File: src/rtl/syndrome_round_filter_if.sv
`default_nettype none
// ============================================================================
// Module   : syndrome_round_filter_if
// Purpose  : Measurement-in / syndrome-out bundle for syndrome_round_filter.
// Revision : 1.0  initial release
// ============================================================================
interface syndrome_round_filter_if #(
    parameter int CNT_W = 8
);
    logic             meas_valid;
    logic [2:0]       meas_bits;
    logic             meas_ready;
    logic             flush;
    logic             syn_valid;
    logic             syn_ready;
    logic [2:0]       syndrome;
    logic             syn_unstable;
    logic [CNT_W-1:0] meas_err_count;
    logic [2:0]       round_idx;

    // Filter side: consumes rounds, produces syndromes.
    modport slave (
        input  meas_valid,
        input  meas_bits,
        input  flush,
        input  syn_ready,
        output meas_ready,
        output syn_valid,
        output syndrome,
        output syn_unstable,
        output meas_err_count,
        output round_idx
    );

    // Environment side: supplies rounds, consumes syndromes.
    modport master (
        output meas_valid,
        output meas_bits,
        output flush,
        output syn_ready,
        input  meas_ready,
        input  syn_valid,
        input  syndrome,
        input  syn_unstable,
        input  meas_err_count,
        input  round_idx
    );
endinterface
`default_nettype wire

File: src/rtl/syndrome_round_filter.sv
`default_nettype none
// ============================================================================
// Module   : syndrome_round_filter
// Purpose  : Majority-votes ROUNDS 3-bit stabilizer rounds into one syndrome,
//            flags noisy groups and counts them (saturating).
// Revision : 1.0  initial release
// ============================================================================
module syndrome_round_filter #(
    parameter int ROUNDS = 3,   // odd, 3..7
    parameter int CNT_W  = 8
) (
    input  logic                   clk,
    input  logic                   rst_n,
    syndrome_round_filter_if.slave bus
);

    typedef enum logic [0:0] {
        COLLECT = 1'b0,
        HOLD    = 1'b1
    } state_t;

    localparam logic [2:0]       LAST_IDX   = 3'(ROUNDS - 1);
    localparam logic [2:0]       ALL_ROUNDS = 3'(ROUNDS);
    localparam logic [2:0]       HALF       = 3'(ROUNDS / 2);
    localparam logic [CNT_W-1:0] CNT_ONE    = CNT_W'(1);

    state_t           state_q, state_d;
    logic [2:0][2:0]  ones_q, ones_d;
    logic [2:0][2:0]  w_ones_next;
    logic [2:0]       round_idx_q, round_idx_d;
    logic [2:0]       syndrome_q, syndrome_d;
    logic             unstable_q, unstable_d;
    logic             syn_valid_q, syn_valid_d;
    logic [CNT_W-1:0] cnt_q, cnt_d;

    logic [2:0]       w_vote;
    logic [2:0]       w_mixed;
    logic             w_meas_ready;
    logic             w_accept;
    logic             w_last_beat;
    logic             w_group_unstable;
    logic             w_cnt_sat;

    // Per-check accumulation including the beat currently offered.
    genvar gi;
    generate
        for (gi = 0; gi < 3; gi++) begin : g_bit
            assign w_ones_next[gi] = ones_q[gi] + {2'b00, bus.meas_bits[gi]};
            assign w_vote[gi]      = (w_ones_next[gi] > HALF);
            assign w_mixed[gi]     = (w_ones_next[gi] != 3'd0) &&
                                     (w_ones_next[gi] != ALL_ROUNDS);
        end
    endgenerate

    assign w_meas_ready     = (state_q == COLLECT) && !bus.flush;
    assign w_accept         = bus.meas_valid && w_meas_ready;
    assign w_last_beat      = w_accept && (round_idx_q == LAST_IDX);
    assign w_group_unstable = |w_mixed;
    assign w_cnt_sat        = &cnt_q;

    always_comb begin
        state_d     = state_q;
        ones_d      = ones_q;
        round_idx_d = round_idx_q;
        syndrome_d  = syndrome_q;
        unstable_d  = unstable_q;
        syn_valid_d = syn_valid_q;
        cnt_d       = cnt_q;

        case (state_q)
            COLLECT: begin
                if (bus.flush) begin
                    // Flush beats any beat offered alongside it, including the last.
                    ones_d      = '0;
                    round_idx_d = 3'd0;
                end else if (w_last_beat) begin
                    syndrome_d  = w_vote;
                    unstable_d  = w_group_unstable;
                    if (w_group_unstable && !w_cnt_sat) begin
                        cnt_d = cnt_q + CNT_ONE;
                    end
                    ones_d      = '0;
                    round_idx_d = 3'd0;
                    syn_valid_d = 1'b1;
                    state_d     = HOLD;
                end else if (w_accept) begin
                    ones_d      = w_ones_next;
                    round_idx_d = round_idx_q + 3'd1;
                end
            end
            HOLD: begin
                if (bus.syn_ready) begin
                    syn_valid_d = 1'b0;
                    state_d     = COLLECT;
                end
            end
            default: begin
                state_d     = COLLECT;
                syn_valid_d = 1'b0;
            end
        endcase
    end

    always_ff @(posedge clk) begin
        if (!rst_n) begin
            state_q     <= COLLECT;
            ones_q      <= '0;
            round_idx_q <= 3'd0;
            syndrome_q  <= 3'd0;
            unstable_q  <= 1'b0;
            syn_valid_q <= 1'b0;
            cnt_q       <= '0;
        end else begin
            state_q     <= state_d;
            ones_q      <= ones_d;
            round_idx_q <= round_idx_d;
            syndrome_q  <= syndrome_d;
            unstable_q  <= unstable_d;
            syn_valid_q <= syn_valid_d;
            cnt_q       <= cnt_d;
        end
    end

    assign bus.meas_ready     = w_meas_ready;
    assign bus.syn_valid      = syn_valid_q;
    assign bus.syndrome       = syndrome_q;
    assign bus.syn_unstable   = unstable_q;
    assign bus.meas_err_count = cnt_q;
    assign bus.round_idx      = round_idx_q;

endmodule
`default_nettype wire

File: src/flat_wrapper.sv
// flat-port wrapper written by rule: the top's interface ports become plain ports
module syndrome_round_filter_flat 
#(
    parameter int ROUNDS = 3,               
    parameter int CNT_W  = 8
)
  (clk, rst_n, bus_meas_valid, bus_meas_bits, bus_flush, bus_syn_ready, bus_meas_ready, bus_syn_valid, bus_syndrome, bus_syn_unstable, bus_meas_err_count, bus_round_idx);
  syndrome_round_filter_if #(.CNT_W(CNT_W)) bus_i ();
  input  logic clk;
  input  logic rst_n;
  input wire logic [$bits(bus_i.meas_valid)-1:0] bus_meas_valid;
  input wire logic [$bits(bus_i.meas_bits)-1:0] bus_meas_bits;
  input wire logic [$bits(bus_i.flush)-1:0] bus_flush;
  input wire logic [$bits(bus_i.syn_ready)-1:0] bus_syn_ready;
  output wire logic [$bits(bus_i.meas_ready)-1:0] bus_meas_ready;
  output wire logic [$bits(bus_i.syn_valid)-1:0] bus_syn_valid;
  output wire logic [$bits(bus_i.syndrome)-1:0] bus_syndrome;
  output wire logic [$bits(bus_i.syn_unstable)-1:0] bus_syn_unstable;
  output wire logic [$bits(bus_i.meas_err_count)-1:0] bus_meas_err_count;
  output wire logic [$bits(bus_i.round_idx)-1:0] bus_round_idx;
  assign bus_i.meas_valid = bus_meas_valid;
  assign bus_i.meas_bits = bus_meas_bits;
  assign bus_i.flush = bus_flush;
  assign bus_i.syn_ready = bus_syn_ready;
  assign bus_meas_ready = bus_i.meas_ready;
  assign bus_syn_valid = bus_i.syn_valid;
  assign bus_syndrome = bus_i.syndrome;
  assign bus_syn_unstable = bus_i.syn_unstable;
  assign bus_meas_err_count = bus_i.meas_err_count;
  assign bus_round_idx = bus_i.round_idx;
  syndrome_round_filter #(.ROUNDS(ROUNDS), .CNT_W(CNT_W)) u_core (.clk(clk), .rst_n(rst_n), .bus(bus_i));
endmodule
File: config.mk
export PLATFORM = asap7
export DESIGN_NAME = syndrome_round_filter_flat
export DESIGN_NICKNAME = d
export VERILOG_FILES = /design/src/rtl/syndrome_round_filter_if.sv /design/src/rtl/syndrome_round_filter.sv /design/src/flat_wrapper.sv
export SDC_FILE = /design/constraint.sdc
export NUM_CORES = 1
export LEC_CHECK = 0
export BUFFER_PORTS_ARGS = -buffer_cell BUFx2_ASAP7_75t_R
export CORE_MARGIN = 1
export CORE_UTILIZATION = 50
export CORNER = BC
export DETAILED_ROUTE_END_ITERATION = 7
export PLACE_DENSITY_LB_ADDON = 0.15
export SLEW_MARGIN = 10
export SYNTH_ARGS = -nofsm -noshare
export SYNTH_HDL_FRONTEND = slang
export SYNTH_SLANG_ARGS = --single-unit
File: constraint.sdc
# times in ps, capacitances in fF
create_clock -name clk -period 421 [get_ports clk]
set_clock_uncertainty 5 [all_clocks]
set_input_delay 105.25 -clock clk [delete_from_list [all_inputs] [get_ports clk]]
set_output_delay 105.25 -clock clk [all_outputs]
set_load 0.5 [all_outputs]
==> results.sh, run 1 <==
export IMPL_outcome="finished clean"
export IMPL_synth_largest_area_cell="DFFHQNx1"
export IMPL_clk_latency_ps=37
export IMPL_ir_drop_mv=1.51
export IMPL_seq_area_frac_synth_pct=33.6
export IMPL_worstMarginPinSlew_ps=63.1
export IMPL_max_stage_delay_ps=16
export IMPL_dpl_hpwl_um=313
export IMPL_avgSynthCellArea_um2=0.125
export IMPL_critPathArrivalTime_ps=160
export IMPL_cts_max_level=1
export IMPL_post_route_period_util_pct=64.3
export IMPL_synthesis_area_um2=22.5
export IMPL_core_area_um2=43.0
export IMPL_synth_common_cells="30 x INVx1, 26 x DFFHQNx1, 19 x OA21x2"
export IMPL_cts_resized=0
export IMPL_finalCriticalPeriod_ps=271
export IMPL_path_class="in2out"
export IMPL_drive_above_1_share_pct=41.6
export IMPL_grt_ovfl_total=0
export IMPL_dp_cells=246
export IMPL_rr_worst_depth=6
export IMPL_grt_max_degree=26
export IMPL_hold_class="reg2reg"
export IMPL_max_freq_ghz=3.69
export IMPL_drt_initial_drc_count=18
export IMPL_crit_path_start_kind="input pin"
export IMPL_syn_inst=180
export IMPL_required_ps=311
export IMPL_final_antenna_net_count=0
export IMPL_synthTopCellsByArea="DFFHQNx1 34%, OA21x2 8.6%, AO31x2 7.2%"
export IMPL_via_per_inst=6.67
export IMPL_synth_async_reset_ratio_pct=0
export IMPL_fp_dieH_um=8.71
export IMPL_cp_slowest_cell="BUFx2"
export IMPL_rr_endpoint="u_core.bus.meas_err_count[4]"
export IMPL_cts_root_buffer="BUFx2"
export IMPL_num_rows=24
export IMPL_clockBufferDepth=2
export IMPL_end_kind="primary output"
export IMPL_cts_tree="built"
export IMPL_setup_violations=0
export IMPL_io_pin_count=25
export IMPL_synth_seq_cells=26
export IMPL_dieArea_um2=75.9
export IMPL_crit_path_cell_trace="BUFx2, INVx2, AND2x2, BUFx2"
export IMPL_r2r_start="u_core.bus.meas_err_count[1]"
export IMPL_first_pass_iters=3
export IMPL_final_instance_count_excl_fill=250
export IMPL_grt_pass1_wl_um=684
export IMPL_cpMostUsedCell="BUFx2"
export IMPL_drcViolationCount=0
export IMPL_syn_nets=188
export IMPL_wirelength_um=406
export IMPL_ff2ff_setup_slack_ps=187
export IMPL_synthMostInstantiatedCell="INVx1"
export IMPL_hold_end="u_core.bus.syn_valid"
export IMPL_clock_sinks=26
export IMPL_cts_setup_buffers=0
export IMPL_place_congestion=0.503
export IMPL_fin_nets=211
export IMPL_yosysWarnings=1
export IMPL_worstHoldStart="u_core.bus.syn_valid"
export IMPL_portBuffers=24
export IMPL_via_count=1667
export IMPL_die_w_um=8.71
export IMPL_drv_slew=0
export IMPL_hold_depth=1
export IMPL_track_usage_pct=6.75
export IMPL_post_drt_wl_per_cell_um=1.62
export IMPL_max_slew_margin_pct=80.3
export IMPL_leakage_nw=16.2
export IMPL_tns_ps=0
export IMPL_numCtsBuffers=3
export IMPL_powerDensity_nw_per_um2=6240
export IMPL_area_growth_pct=13.1
export IMPL_rsz0062_at_grt="false"
export IMPL_synth_cell_types=36
export IMPL_hold_viol=0
export IMPL_grt_pass1_vias=1597
export IMPL_initial_core_util_pct=52.4
export IMPL_cap_viol_max_count=0
export IMPL_critical_path_peak_fanout=5
export IMPL_cts_clk_slew_worst_paths_ps=32
export IMPL_ys_flop_type="DFFHQNx1"
export IMPL_antenna_cells=0
export IMPL_netlist_area_leader_share_pct=33.6
export IMPL_ctsHoldBuffers=0
## cells in the final DEF, fill, tap and decap left out, drive strengths merged, types with 2 or more instances in the layout
| cell type | synthesis | routed |
|---|---|---|
| OA211 | 8 | 8 |
| OR4 | 6 | 6 |
| BUF | 6 | 28 |
| AND3 | 11 | 11 |
| DFFHQN | 26 | 26 |
| AO32 | 2 | 2 |
| AO31 | 7 | 7 |
| AOI21 | 4 | 4 |
| OR3 | 11 | 11 |
| AND2 | 9 | 9 |
| AOI221 | 2 | 2 |
| OR2 | 3 | 3 |
| AND4 | 3 | 3 |
| INV | 33 | 33 |
| OA21 | 19 | 19 |
| NAND2 | 5 | 5 |
| AO21 | 9 | 9 |
| NOR2 | 7 | 7 |
## how the worst max path moves through the flow
stage / startpoint / endpoint / cells after the start
2_1_floorplan: bus_flush / u_core.bus.meas_err_count[5] / 7
3_3_place_gp: bus_flush / u_core.bus.meas_err_count[1] / 7
3_5_place_dp: bus_flush / u_core.bus.meas_err_count[1] / 7
4_1_cts: bus_flush / bus_meas_ready / 4
5_1_grt: bus_flush / bus_meas_ready / 4
6_report: bus_flush / bus_meas_ready / 4
## cells by family (layout without fill, tap and decap cells)
family | after synthesis | count (layout) | share of synthesized area (%)
buffers and inverters | 39 | 61 | 8.99
AND/OR/NAND/NOR | 58 | 58 | 24.8
AO/OA/AOI/OAI | 56 | 56 | 31.9
XOR/XNOR | 1 | 1 | 0.712
flip-flops | 26 | 26 | 33.6
## critical path, delay by kind of cell
kind,cells,cell delay (ps)
and+or+nand+nor,1,15
buffers and inverters,3,39
## state kept, by name, summed over array words and instances, names as in the netlist
signal                     flops
u_core.state_q                 1
u_core.bus.syndrome            3
u_core.ones_q                  9
u_core.bus.syn_unstable        1
u_core.bus.syn_valid           1
u_core.bus.round_idx           3
u_core.bus.meas_err_count      8
## layer usage
metal  global-route usage, %  vias to the layer above  wire (um)
M7                         0                        -          0
M1                         -                      674          -
M5                      2.36                        0         15
M3                      13.9                       72        201
M6                         0                        0          0
M2                      14.8                      902        164
M4                      1.55                       19         25
## through the flow
stage / hold WS [ps] / instance area (um^2) / worst slack [ps] / util (%) / total power [mW]
finish: 37.2 / 25.5 / 150 / 59.2 / 0.159
global route: 39.3 / 25.5 / 149 / 59.2 / 0.163
CTS: 36.9 / 25.5 / 151 / 59.2 / 0.160
detailed placement: 34.8 / 25.2 / 120 / 58.5 / 0.119
global placement: 34.2 / 25.2 / 124 / 58.5 / 0.119
floorplan: 32.7 / 22.5 / 154 / - / 0.115
## final cells by class
type,instances,area [um^2]
fillers,241,17.5
multi-input cells,115,12.9
clock buffers,4,0.335
inverters,33,1.50
repair buffers,24,1.75
flip-flops and latches,26,7.58
well taps,48,1.40
## where the power goes
part	total (mW)	switching, mW	internal [mW]	leakage [nW]
Combinational	0.0201	0.0110	0.00903	11.7
Clock	0.0434	0.0279	0.0155	0.217
Sequential	0.0955	0.00155	0.0940	4.28
Total	0.159	0.0405	0.119	16.2
No activity file was read; power rests on OpenSTA's default activity.
==> run 2, diff against run 1 <==
ABC_AREA = 1   (was not set)
clock period = 280 ps   (was 421 ps; I/O delays follow)
==> run 2 against run 1 <==
  * Sequential cell count did not move
  * Via count shrank 0.18%
  * Synthesized cell count is 12% higher
  * Worst hold slack lost 0.43 ps
  * Total power increased by 60%
  * Sequential power grew 53%
  * First-iteration DRC count increased by 17%
  * Global-route usage is 0.16 points higher
  * Clock-buffer cell count unchanged
  * Setup slack got worse by 78 ps
  * Largest power group unchanged
  * Highest routed layer unchanged
==> results.sh, run 2 <==
export IMPL_outcome="finished clean"
export IMPL_cts_clk_slew_worst_paths_ps=36
export IMPL_wirelength_um=409
export IMPL_cts_resized=0
export IMPL_clockBufferDepth=2
export IMPL_critPathLaunch="u_core.ones_q[1]"
export IMPL_synthMostInstantiatedCell="INVx1"
export IMPL_tns_ps=0
export IMPL_fin_nets=236
export IMPL_num_rows=25
export IMPL_cts_max_level=1
export IMPL_hold_depth=2
export IMPL_worst_hold_slack_ps=36.8
export IMPL_synth_seq_cells=26
export IMPL_use_m2_pct=15.8
export IMPL_seq_area_frac_synth_pct=30.7
export IMPL_seqPwrFrac_pct=57.3
export IMPL_via_count=1664
export IMPL_rsz0062_at_grt="false"
export IMPL_max_freq_ghz=4.82
export IMPL_clock_sinks=26
export IMPL_ir_drop_mv=2.41
export IMPL_hold_class="in2reg"
export IMPL_synth_cell_types=27
export IMPL_avgSynthCellArea_um2=0.123
export IMPL_cts_root_buffer="BUFx2"
export IMPL_dpl_hpwl_um=318
export IMPL_drt_initial_drc_count=21
export IMPL_synth_async_reset_ratio_pct=0
export IMPL_drv_slew=0
export IMPL_leakage_nw=17.8
export IMPL_initial_core_util_pct=52.6
export IMPL_gr_usage_m3_pct=14.0
export IMPL_critPathArrivalTime_ps=229
export IMPL_max_slew_margin_pct=76.2
export IMPL_fp_dieH_um=9.03
export IMPL_via_per_inst=6.01
export IMPL_track_usage_pct=6.91
export IMPL_rr_worst_depth=8
export IMPL_netlist_area_leader_share_pct=30.7
export IMPL_worstMarginPinSlew_ps=76.1
export IMPL_die_w_um=9.03
export IMPL_ys_flop_type="DFFHQNx1"
export IMPL_r2r_start="u_core.ones_q[1]"
export IMPL_mostFrequentLayoutCells="27 x INVx1, 27 x BUFx2, 26 x DFFHQNx1, 22 x NAND2x1, 21 x NOR2x1"
export IMPL_yosysWarnings=1
export IMPL_gr_max_usage_layer="M2"
export IMPL_critical_path_peak_fanout=8
export IMPL_finalCriticalPeriod_ps=208
export IMPL_hold_viol=0
export IMPL_p_sw_share_pct=28.2
export IMPL_numCtsBuffers=3
export IMPL_place_congestion=0.541
export IMPL_p_int_mw=0.183
export IMPL_first_pass_iters=3
export IMPL_p_switching_mw=0.0719
export IMPL_post_drt_wl_per_cell_um=1.48
export IMPL_clk_latency_ps=39
export IMPL_final_antenna_net_count=0
export IMPL_cts_setup_buffers=0
export IMPL_antenna_cells=0
export IMPL_core_area_um2=47.0
export IMPL_portBuffers=24
export IMPL_grt_pass1_vias=1634
export IMPL_grt_ovfl_total=0
export IMPL_crit_path_start_kind="flip-flop"
export IMPL_required_ps=302
export IMPL_drive_above_1_share_pct=37.9
export IMPL_drcViolationCount=0
export IMPL_path_class="reg2reg"
export IMPL_synth_common_cells="27 x INVx1, 26 x DFFHQNx1, 22 x NAND2x1"
export IMPL_cap_viol_max_count=0
export IMPL_ctsHoldBuffers=0
export IMPL_syn_nets=209
export IMPL_wl_m3_um=198
export IMPL_p_comb_share_pct=15.4
export IMPL_end_kind="flip-flop"
export IMPL_synth_largest_area_cell="DFFHQNx1"
export IMPL_grtUsagem4_pct=1.72
export IMPL_area_growth_pct=13.8
export IMPL_cts_tree="built"
export IMPL_dieArea_um2=81.5
export IMPL_grt_pass1_wl_um=709
export IMPL_io_pin_count=25
export IMPL_grt_max_degree=20
export IMPL_synthesis_area_um2=24.7
export IMPL_syn_inst=201
export IMPL_pwr_share_clk_pct=27.3
export IMPL_drt_m2_wl_um=172
export IMPL_top_register="u_core.ones_q"
export IMPL_post_route_period_util_pct=74.2
export IMPL_setup_violations=0
export IMPL_wl_m4_um=28
export IMPL_powerDensity_nw_per_um2=9060
export IMPL_largest_reg_flops=9
export IMPL_synthTopCellsByArea="DFFHQNx1 31%, XOR2x2 9.1%, NAND2x1 7.8%"
export IMPL_worstHoldStart="bus_syn_ready"
run 2: cell types whose count changed in the layout (fill, tap and decap cells not counted), moves of 5 or more:
cell,before,now
NAND2x1,5,22
AO31x2,7,0
OR4x1,5,0
NAND2x2,0,5
OA21x2,19,6
OR3x1,9,1
XOR2x2,1,14
INVx2,2,11
OAI21x1,0,9
AND3x1,9,3
NOR2x1,7,21
AOI21x1,4,11
run 2: metal layers:
layer  up-vias  share of wire, %
M3          71                48
M4          17               6.8
M5           0               2.4
M2         895                42
M6           0                 0
M1         681                 -
M7           -                 0
run 2: area by class of cell:
type                    count  area [um^2]
clock buffers               4        0.335
fillers                   261         18.9
inverters                  39         1.90
multi-input cells         133         15.0
flip-flops and latches     26         7.58
well taps                  50         1.46
repair buffers             25         1.84
run 2: metrics by stage:
step                      total power, mW  setup slack [ps]  utilization (%)  area, um^2  cells
after detailed placement            0.191              38.1             59.1        27.8    273
after floorplan                     0.183              70.2                -        24.7    201
after global routing                0.260              64.4             59.8        28.1    277
after global placement              0.190              40.2             59.1        27.8    273
final                               0.255              72.4             59.8        28.1    277
after CTS                           0.255              74.2             59.8        28.1    277
run 2: kinds of logic after synthesis:
family          count (synthesis)  synth area share, %
compound gates                 42                 19.2
xor+xnor                       16                 10.5
simple gates                   75                 31.1
buf+inv                        42                 8.55
flops                          26                 30.7
run 2: power by group through the flow:
stage          registers, mW  logic [mW]  clock network, mW
2_1_floorplan          0.151      0.0317                  0
3_3_place_gp           0.151      0.0389                  0
3_5_place_dp           0.151      0.0394                  0
4_1_cts                0.146      0.0395             0.0692
5_1_grt                0.146      0.0411             0.0725
6_report               0.146      0.0393             0.0695
run 2: worst paths after layout:
path	end	slack, ps
worst min-delay path	u_core.bus.syn_valid	37
worst min register to register	u_core.bus.meas_err_count[7]	39
worst max-delay path	u_core.bus.meas_err_count[3]	72
worst max register to register	u_core.bus.meas_err_count[3]	72
run 2: worst max-delay path, cell delays in order, from the launching register on:
cell and delay (ps):
DFFHQNx1 54, INVx1 21, XOR2x2 32, NOR2x2 9, INVx2 8, NOR2x2 9, AOI21x1 31, NAND2x1 13
AOI21x1 10
==> run 3, diff against run 2 <==
clock period = 201 ps   (was 280 ps; I/O delays follow)
==> run 3 against run 2 <==
  * First-iteration DRC count increased by 86%
  * Sequential power increased by 39%
  * Final area increased by 4.3%
  * Combinational power increased by 53%
  * Clock power increased by 14%
  * Critical path type unchanged
  * Largest cell class unchanged
  * Register-to-register slack got worse by 65 ps
==> results.sh, run 3 (synthesized netlist as in run 2, its figures left out) <==
export IMPL_grt_ovfl_total=0
export IMPL_mostFrequentLayoutCells="27 x INVx1, 27 x BUFx2, 24 x DFFHQNx1, 22 x NAND2x1, 21 x NOR2x1"
export IMPL_powerDensity_nw_per_um2=11700
export IMPL_post_route_period_util_pct=96.2
export IMPL_via_per_inst=5.84
export IMPL_required_ps=222
export IMPL_rsz0062_at_grt="false"
export IMPL_dpl_hpwl_um=348
export IMPL_io_pin_count=25
export IMPL_finalInstanceArea_um2=29.3
export IMPL_total_power_mw=0.343
export IMPL_wirelength_um=429
export IMPL_final_antenna_net_count=0
export IMPL_dieArea_um2=81.5
export IMPL_outcome="finished clean"
export IMPL_fillers=257
export IMPL_max_slew_margin_pct=77.6
export IMPL_drcViolationCount=0
export IMPL_largest_reg_flops=9
export IMPL_ir_drop_mv=2.99
export IMPL_grt_pass1_vias=1724
export IMPL_crit_path_start_kind="flip-flop"
export IMPL_die_w_um=9.03
export IMPL_critical_path_peak_fanout=8
export IMPL_grt_pass1_wl_um=713
export IMPL_portBuffers=24
export IMPL_via_count=1694
export IMPL_critPathArrivalTime_ps=214
export IMPL_hold_viol=0
export IMPL_fp_dieH_um=9.03
export IMPL_ctsHoldBuffers=0
export IMPL_numCtsBuffers=3
export IMPL_area_growth_pct=18.7
export IMPL_cts_root_buffer="BUFx2"
export IMPL_cap_viol_max_count=0
export IMPL_initial_core_util_pct=52.6
export IMPL_end_kind="flip-flop"
export IMPL_dpl_instance_area_um2=29.1
export IMPL_cts_clk_slew_worst_paths_ps=31
export IMPL_track_usage_pct=6.87
export IMPL_leakage_nw=19.4
export IMPL_num_rows=25
export IMPL_clk_latency_ps=37
export IMPL_drv_slew=0
export IMPL_hold_class="in2reg"
export IMPL_top_register="u_core.ones_q"
export IMPL_ff2ff_setup_slack_ps=8
export IMPL_drive_above_1_share_pct=42.1
export IMPL_cts_tree="built"
export IMPL_setup_violations=0
export IMPL_antenna_cells=0
export IMPL_place_congestion=0.555
export IMPL_fin_nets=250
export IMPL_path_class="reg2reg"
export IMPL_clock_sinks=26
export IMPL_cts_setup_buffers=0
export IMPL_finalCriticalPeriod_ps=193
export IMPL_grt_max_degree=14
export IMPL_cts_max_level=1
export IMPL_max_freq_ghz=5.17
export IMPL_worstMarginPinSlew_ps=71.8
export IMPL_clockBufferDepth=2
export IMPL_post_drt_wl_per_cell_um=1.48
export IMPL_drt_initial_drc_count=39
export IMPL_first_pass_iters=3
export IMPL_cts_resized=0
export IMPL_core_area_um2=47.0
[run 3: critical path, cell delays in order (launching register included)]
cell      delay, ps
DFFHQNx1         54
NAND2x1          19
XOR2x2           29
NOR2x2            9
INVx2             8
NOR2x2            9
AOI21x1          11
BUFx6f           17
NAND2x1           9
AOI21x1           9
[run 3: power breakdown]
group / internal [mW] / leakage, nW / switching (mW)
clock: 0.0206 / 0.130 / 0.0589
combinational: 0.0274 / 14.9 / 0.0328
sequential: 0.199 / 4.36 / 0.00430
total: 0.247 / 19.4 / 0.0961
[run 3: stage by stage]
step	std cells	hold slack, ps	TNS, ps	setup WS [ps]	utilization (%)
after floorplan	201	34.0	0	9.49	-
after global placement	287	35.6	-19.7	-3.45	61.8
after detailed placement	287	37.0	-36.1	-5.88	61.8
after CTS	290	19.4	0	6.13	62.3
after global routing	290	19.2	0	0.202	62.4
final	290	19.3	0	7.56	62.4
[run 3: path summary, 6_finish.rpt]
kind	from	end	cells past startpoint
worst max-delay path	u_core.ones_q[0]	u_core.bus.meas_err_count[5]	9
worst min register to register	u_core.bus.meas_err_count[7]	u_core.bus.meas_err_count[7]	1
worst min-delay path	bus_syn_ready	u_core.bus.syn_valid	2
worst max register to register	u_core.ones_q[0]	u_core.bus.meas_err_count[5]	9
[run 3: cell type report]
cell class              count  area, um^2  area share, %
multi-input cells         133        15.0           51.2
flip-flops and latches     26        7.61           25.9
repair buffers             39        3.12           10.6
inverters                  39        1.91           6.51
well taps                  50        1.46           4.97
clock buffers               3       0.219          0.746
[run 3: routing by layer]
layer  global-route usage [%]  routed length [um]
M2                       14.5                 169
M7                          0                   0
M6                          0                   0
M4                       1.82                  29
M3                       14.8                 216
M5                       1.91                  14
